`config.mk`:
```
export PLATFORM = ihp-sg13g2
export DESIGN_NAME = config_chain_loader
export DESIGN_NICKNAME = d
export VERILOG_FILES = /design/src/rtl/dsp_cfg_pkg.sv /design/src/rtl/cfg_crc16_serial.sv /design/src/rtl/config_chain_loader.sv
export SDC_FILE = /design/constraint.sdc
export NUM_CORES = 1
export LEC_CHECK = 0
export ABC_AREA = 1
export BUFFER_PORTS_ARGS = -buffer_cell sg13g2_buf_2
export CAP_MARGIN = 20
export CORE_MARGIN = 22
export CORE_UTILIZATION = 45
export CTS_CLUSTER_SIZE = 7
export DETAILED_ROUTE_END_ITERATION = 8
export PLACE_DENSITY = 0.75
export SLEW_MARGIN = 20
export SYNTH_ARGS = -nofsm -noshare
export SYNTH_HDL_FRONTEND = slang
export SYNTH_SLANG_ARGS = --single-unit
```
`constraint.sdc`:
```
create_clock -name clk -period 2.1 [get_ports clk]
set_input_delay 0.42 -clock clk [delete_from_list [all_inputs] [get_ports clk]]
set_output_delay 0.42 -clock clk [all_outputs]
set_load 0.005 [all_outputs]
```
`src/rtl/dsp_cfg_pkg.sv`:
```
// Shared definitions for the configuration chain loader: FSM encoding and CRC-16 constants.
// Latency: n/a (types, constants and a pure function only).
// Backpressure: n/a.
package dsp_cfg_pkg;

  typedef enum logic [1:0] {
    IDLE   = 2'd0,
    LOAD   = 2'd1,
    VERIFY = 2'd2,
    FINISH = 2'd3
  } cfg_state_e;

  localparam logic [15:0] CRC_POLY = 16'h1021;
  localparam logic [15:0] CRC_INIT = 16'hFFFF;

  // One MSB-first serial CRC-16 step.
  function automatic logic [15:0] crc16_step(input logic [15:0] crc, input logic din);
    logic fb;
    fb = crc[15] ^ din;
    return {crc[14:0], 1'b0} ^ (fb ? CRC_POLY : 16'h0000);
  endfunction

endpackage

```
`src/rtl/cfg_crc16_serial.sv`:
```
// cfg_crc16_serial: one-bit-per-clock CRC-16 accumulator (poly 0x1021, MSB-first).
// Latency: the CRC register reflects a bit one clock after en_i samples it.
// Backpressure: none; the caller gates en_i.
// Ports: clk/rst_n; init_i loads CRC_INIT; en_i/bit_i feed one bit; crc_o is the running CRC.
module cfg_crc16_serial
  import dsp_cfg_pkg::*;
(
  input  logic        clk,
  input  logic        rst_n,
  input  logic        init_i,
  input  logic        en_i,
  input  logic        bit_i,
  output logic [15:0] crc_o
);

  logic [15:0] crc_q;
  logic [15:0] crc_d;

  always_comb begin
    crc_d = crc_q;
    if (init_i) begin
      crc_d = CRC_INIT;
    end else if (en_i) begin
      crc_d = crc16_step(crc_q, bit_i);
    end
  end

  always_ff @(posedge clk or negedge rst_n) begin
    if (!rst_n) begin
      crc_q <= 16'h0000;
    end else begin
      crc_q <= crc_d;
    end
  end

  assign crc_o = crc_q;

endmodule

```
`src/rtl/config_chain_loader.sv`:
```
// config_chain_loader: shifts a host word stream into a serial configuration chain, optional CRC readback.
// Latency: CHAIN_LEN shifts (plus refill bubbles) in LOAD, CHAIN_LEN cycles in VERIFY, one FINISH cycle.
// Backpressure: s_ready only while the word buffer is empty; a host stall holds configuration_enable low.
// Ports: clk/rst_n; start/verify_en request; s_data/s_valid/s_ready word stream (bit 0 first);
//        configuration_enable/_input/_output chain interface; busy/done/error/crc_out status.
module config_chain_loader
  import dsp_cfg_pkg::*;
#(
  parameter int CHAIN_LEN = 4,
  parameter int WORD_W    = 16
) (
  input  logic              clk,
  input  logic              rst_n,
  input  logic              start,
  input  logic              verify_en,
  input  logic [WORD_W-1:0] s_data,
  input  logic              s_valid,
  output logic              s_ready,
  output logic              configuration_enable,
  output logic              configuration_input,
  input  logic              configuration_output,
  output logic              busy,
  output logic              done,
  output logic              error,
  output logic [15:0]       crc_out
);

  localparam int CNT_W = $clog2(CHAIN_LEN + 1);
  localparam int BUF_W = $clog2(WORD_W + 1);

  cfg_state_e        state_q, state_d;
  logic [CNT_W-1:0]  shift_cnt_q, shift_cnt_d;  // shifts done in the current phase
  logic [CNT_W-1:0]  req_cnt_q, req_cnt_d;      // bits taken from the host so far
  logic [WORD_W-1:0] buf_q, buf_d;              // word buffer, bit 0 is next out
  logic [BUF_W-1:0]  buf_cnt_q, buf_cnt_d;      // useful bits left in the buffer
  logic              ce_q, ce_d;
  logic              cin_q, cin_d;
  logic              verify_q, verify_d;
  logic              error_q, error_d;

  logic              start_acc;
  logic              accept;
  logic              crc_mism;
  logic [31:0]       rem_bits;
  logic [31:0]       take_bits;
  logic [15:0]       crc_ld;
  logic [15:0]       crc_rb;

  assign start_acc = (state_q == IDLE) && start;
  assign s_ready   = (state_q == LOAD) && (buf_cnt_q == '0) &&
                     (req_cnt_q < CNT_W'(CHAIN_LEN));
  assign accept    = s_valid && s_ready;

  // Only the bits still needed by the chain are kept from a word; the rest are dropped.
  assign rem_bits  = 32'(CHAIN_LEN) - 32'(req_cnt_q);
  assign take_bits = (rem_bits > 32'(WORD_W)) ? 32'(WORD_W) : rem_bits;

  always_comb begin
    state_d     = state_q;
    shift_cnt_d = shift_cnt_q;
    req_cnt_d   = req_cnt_q;
    buf_d       = buf_q;
    buf_cnt_d   = buf_cnt_q;
    ce_d        = 1'b0;
    cin_d       = 1'b0;
    verify_d    = verify_q;
    error_d     = error_q;

    case (state_q)
      IDLE: begin
        if (start) begin
          state_d     = LOAD;
          shift_cnt_d = '0;
          req_cnt_d   = '0;
          buf_cnt_d   = '0;
          verify_d    = verify_en;
          error_d     = 1'b0;
        end
      end
      LOAD: begin
        // ce_q high means the bit in cin_q is shifted at this edge.
        if (ce_q) begin
          shift_cnt_d = shift_cnt_q + CNT_W'(1);
        end
        if (buf_cnt_q != '0) begin
          ce_d      = 1'b1;
          cin_d     = buf_q[0];
          buf_d     = buf_q >> 1;
          buf_cnt_d = buf_cnt_q - BUF_W'(1);
        end else if (accept) begin
          buf_d     = s_data;
          buf_cnt_d = BUF_W'(take_bits);
          req_cnt_d = req_cnt_q + CNT_W'(take_bits);
        end
        if (ce_q && (shift_cnt_q == CNT_W'(CHAIN_LEN - 1))) begin
          shift_cnt_d = '0;
          state_d     = verify_q ? VERIFY : FINISH;
        end
      end
      VERIFY: begin
        shift_cnt_d = shift_cnt_q + CNT_W'(1);
        if (shift_cnt_q == CNT_W'(CHAIN_LEN - 1)) begin
          shift_cnt_d = '0;
          state_d     = FINISH;
        end
      end
      FINISH: begin
        state_d = IDLE;
        error_d = error_q | crc_mism;
      end
      default: begin
        state_d = IDLE;
      end
    endcase
  end

  always_ff @(posedge clk or negedge rst_n) begin
    if (!rst_n) begin
      state_q     <= IDLE;
      shift_cnt_q <= '0;
      req_cnt_q   <= '0;
      buf_q       <= '0;
      buf_cnt_q   <= '0;
      ce_q        <= 1'b0;
      cin_q       <= 1'b0;
      verify_q    <= 1'b0;
      error_q     <= 1'b0;
    end else begin
      state_q     <= state_d;
      shift_cnt_q <= shift_cnt_d;
      req_cnt_q   <= req_cnt_d;
      buf_q       <= buf_d;
      buf_cnt_q   <= buf_cnt_d;
      ce_q        <= ce_d;
      cin_q       <= cin_d;
      verify_q    <= verify_d;
      error_q     <= error_d;
    end
  end

  cfg_crc16_serial u_crc_load (
    .clk    (clk),
    .rst_n  (rst_n),
    .init_i (start_acc),
    .en_i   ((state_q == LOAD) && ce_q),
    .bit_i  (cin_q),
    .crc_o  (crc_ld)
  );

  cfg_crc16_serial u_crc_readback (
    .clk    (clk),
    .rst_n  (rst_n),
    .init_i (start_acc),
    .en_i   (state_q == VERIFY),
    .bit_i  (configuration_output),
    .crc_o  (crc_rb)
  );

  assign crc_mism = verify_q && (crc_ld != crc_rb);

  // In VERIFY the tail is fed straight back to the head so the chain rotates once and ends unchanged.
  assign configuration_enable = (state_q == VERIFY) || ((state_q == LOAD) && ce_q);
  assign configuration_input  = (state_q == VERIFY) ? configuration_output : cin_q;
  assign busy                 = (state_q != IDLE);
  assign done                 = (state_q == FINISH);
  assign error                = error_q || ((state_q == FINISH) && crc_mism);
  assign crc_out              = crc_ld;

endmodule

```
==> key figures <==
Hold path
  – Destination of the worst hold path: buf_q[15]
  – Worst Hold Class: in -> reg
  – Hold Crit Depth: 3
  – HP Start: s_data[15]

Floorplan
  – Full die area: 0.0246 mm²
  – Placeable Area: 0.0124 mm²
  – Tap cell count: 0
  – Die Ht: 157 µm
  – Rows: 29
  – Starting Density: 46.4%
  – Ports: 44
  – Chip Width: 157 µm

Status
  – Status: finished with violations
  – Failing checks: fanout limit

Pwr
  – Int Power: 3.54 mW
  – Cell area power density: 750 mW/mm²
  – Lkg Pwr: 387 nW
  – Sequential share of power: 50.7%
  – Part of the power in the clock network: 19.0%
  – Sw frac: 29.6%
  – Net Sw Power: 1.49 mW
  – Combinational share of power: 30.3%
  – Peak supply drop: 5.93 mV

Setup path
  – Worst r2r src: buf_cnt_q[0]
  – Critical path launch point type: register
  – Critical Path RT: 1.68 ns
  – Reg2reg setup slack: 0.54 ns
  – Worst reg2reg path endpoint: buf_q[4]
  – Crit path DAT: 1.41 ns
  – CP Capture Type: output pin
  – Worst R2R Path Depth: 9
  – Crit-path max FO: 8
  – WS Path Type: reg -> out

Timing
  – Pins Over Slew Limit: 0
  – Pin slew with the least headroom to its limit: 0.330 ns
  – Part of the cycle the worst path needs: 87.2%
  – Max-fanout violation count: 1
  – # setup viols final: 0
  – Unrepaired setup endpoints after global routing: false
  – Final Hold Viols: 0
  – Fmax: 546 MHz
  – Final setup skew: 0.00390 ns
  – Normalized max-slew margin: 86.8%
  – Fin crit period: 1.83 ns
  – Setup TNS Final: 0 ns

Clock network
  – Root Buffer: buf_4
  – CTS Sinks: 65
  – Post-CTS setup buffer count: 0
  – CTS tree: done
  – # H-tree levels: 4
  – Hold buffer count at cts: 0
  – CTS Buf Count: 17
  – Worst-path clk slew: 0.03 ns
  – Clock Latency Late Sink: 0.33 ns
  – CTS resizes: 0
  – Maximum clock path buffer count: 2

Synth
  – Syn Inst Count: 373
  – Largest cells by area after synthesis: dfrbpq_1 55%, o21ai_1 9.0%, nand2_1 8.0%
  – Mapped Area: 0.00574 mm²
  – Library cells used by synthesis: 21
  – Yosys top cell area share: 55.5%
  – Syn_area_per_cell: 15.4 µm²
  – Syn nets: 395
  – Warnings, synthesis: 1
  – Top post-synthesis cells by count: 65 x dfrbpq_1, 63 x nand2_1, 61 x inv_1, 57 x o21ai_1, 31 x nor2_1
  – Yosys top cell by area: dfrbpq_1
  – Most common cell in the synthesized netlist: dfrbpq_1
  – Share of the yosys chip area belonging to registers: 55.5%
  – Synth Flop Type: dfrbpq_1
  – FF+latch count, synth: 65

Drt
  – Drt pass-1 iters: 4
  – Via Count: 2604
  – Metal2 WL: 5260 µm
  – Routed WL: 10000 µm
  – Metal3 WL post-DR: 4540 µm
  – DR top layer: Metal5
  – Detail Route Antenna Nets: 0
  – # DRC: 0
  – Wire length on Metal4: 214 µm
  – Routed WL per cell: 21.7 µm
  – Vias per std cell: 5.62
  – Initial DRC count: 158

Placed design
  – Dpl hpwl: 7930 µm
  – Port Buf Inserts: 43
  – Placed instance area: 0.00623 mm²
  – Placer Congestion: 0.506

Global routing
  – Largest net degree at the start of global routing: 17
  – GRT Residual Overflow: 0
  – First-pass GRT wire length: 16300 µm
  – Total track usage: 5.88%
  – Vias in the first global route: 2663
  – Initial antenna violation count: 0

Cells and area
  – Fill cells: 715
  – Area grow syn2layout: 16.8%
  – Area of the multi-input gates: 0.00212 mm²
  – N_diodes: 0
  – Final nets: 472
  – Fin area: 0.00671 mm²
  – Post-layout util: 54.2%
  – Share of cells above drive strength 1: 13.8%
  – Register area: 0.00318 mm²

Run
  – Max Cap Viol: 0
==> area by class of cell <==
type | count | share of cell area, %
Clock buffer | 17 | 5.84
Clock inverter | 15 | 1.22
Inverter | 62 | 5.06
Multi-Input combinational cell | 233 | 31.6
Sequential cell | 65 | 47.5
Timing Repair Buffer | 71 | 8.85
==> cell families (layout without fill, tap and decap cells) <==
group | count (synthesis) | after routing | synth area share [%]
simple gates | 115 | 115 | 15.4
compound gates | 97 | 97 | 16.1
mux | 2 | 2 | 0.632
buf+inv | 75 | 165 | 7.65
flops | 65 | 65 | 55.5
xor+xnor | 19 | 19 | 4.80
==> registers in the layout (all words and copies together) (netlist names), 2 cells and up <==
register,count
state_q,2
shift_cnt_q,3
u_crc_readback.crc_o,16
req_cnt_q,3
buf_q,16
u_crc_load.crc_o,16
buf_cnt_q,5
==> power groups by stage <==
stage                     Combinational, mW  Clock (mW)  Sequential [mW]
after CTS                              1.54       0.976             2.56
after detailed placement               1.52           0             2.57
final                                  1.53       0.954             2.55
after floorplan                        1.10           0             2.50
after global routing                   1.74        1.03             2.59
after global placement                 1.48           0             2.56
==> placed cells by master, fill, tap and decap left out, drive strengths merged <==
cell / count
nand3b: 1
a21o: 5
nor3: 4
xnor2: 7
nor2: 33
a21oi: 21
a22oi: 14
nand2: 64
dfrbpq: 65
xor2: 12
mux2: 2
nand3: 5
nor2b: 6
o21ai: 57
nand2b: 2
buf: 88
inv: 77
==> stage by stage <==
step / setup slack (ns) / cells / hold slack [ns] / power, mW
2_1_floorplan: 0.786 / 373 / 0.256 / 3.61
3_5_place_dp: 0.554 / 431 / 0.280 / 4.09
5_1_grt: 0.127 / 463 / 0.244 / 5.36
4_1_cts: 0.284 / 463 / 0.249 / 5.07
3_3_place_gp: 0.596 / 431 / 0.268 / 4.03
6_report: 0.268 / 463 / 0.263 / 5.03
==> per-layer routing <==
layer   GRT usage, %  up-vias
Metal4             0        2
Metal5             0        -
Metal2          14.8     1147
Metal3          9.39       38
Metal1             -     1417
==> worst max-delay path, cell delays in order (launching register included) <==
cell and delay, ns:
dfrbpq_1 0.20, inv_1 0.08, nand2_1 0.13, nor2_1 0.30, inv_1 0.20, nand2_1 0.09, buf_2 0.10
==> how the worst max path moves through the flow <==
stage	slack, ns	endpoint	from	depth (start not counted)
4_1_cts	0.28	configuration_enable	state_q[1]	6
6_report	0.27	configuration_enable	state_q[1]	6
3_3_place_gp	0.60	buf_q[3]	buf_cnt_q[0]	9
3_5_place_dp	0.55	buf_q[8]	buf_cnt_q[0]	9
5_1_grt	0.13	configuration_enable	state_q[1]	6
2_1_floorplan	0.79	configuration_input	state_q[1]	5
No activity file was read; power rests on OpenSTA's default activity.
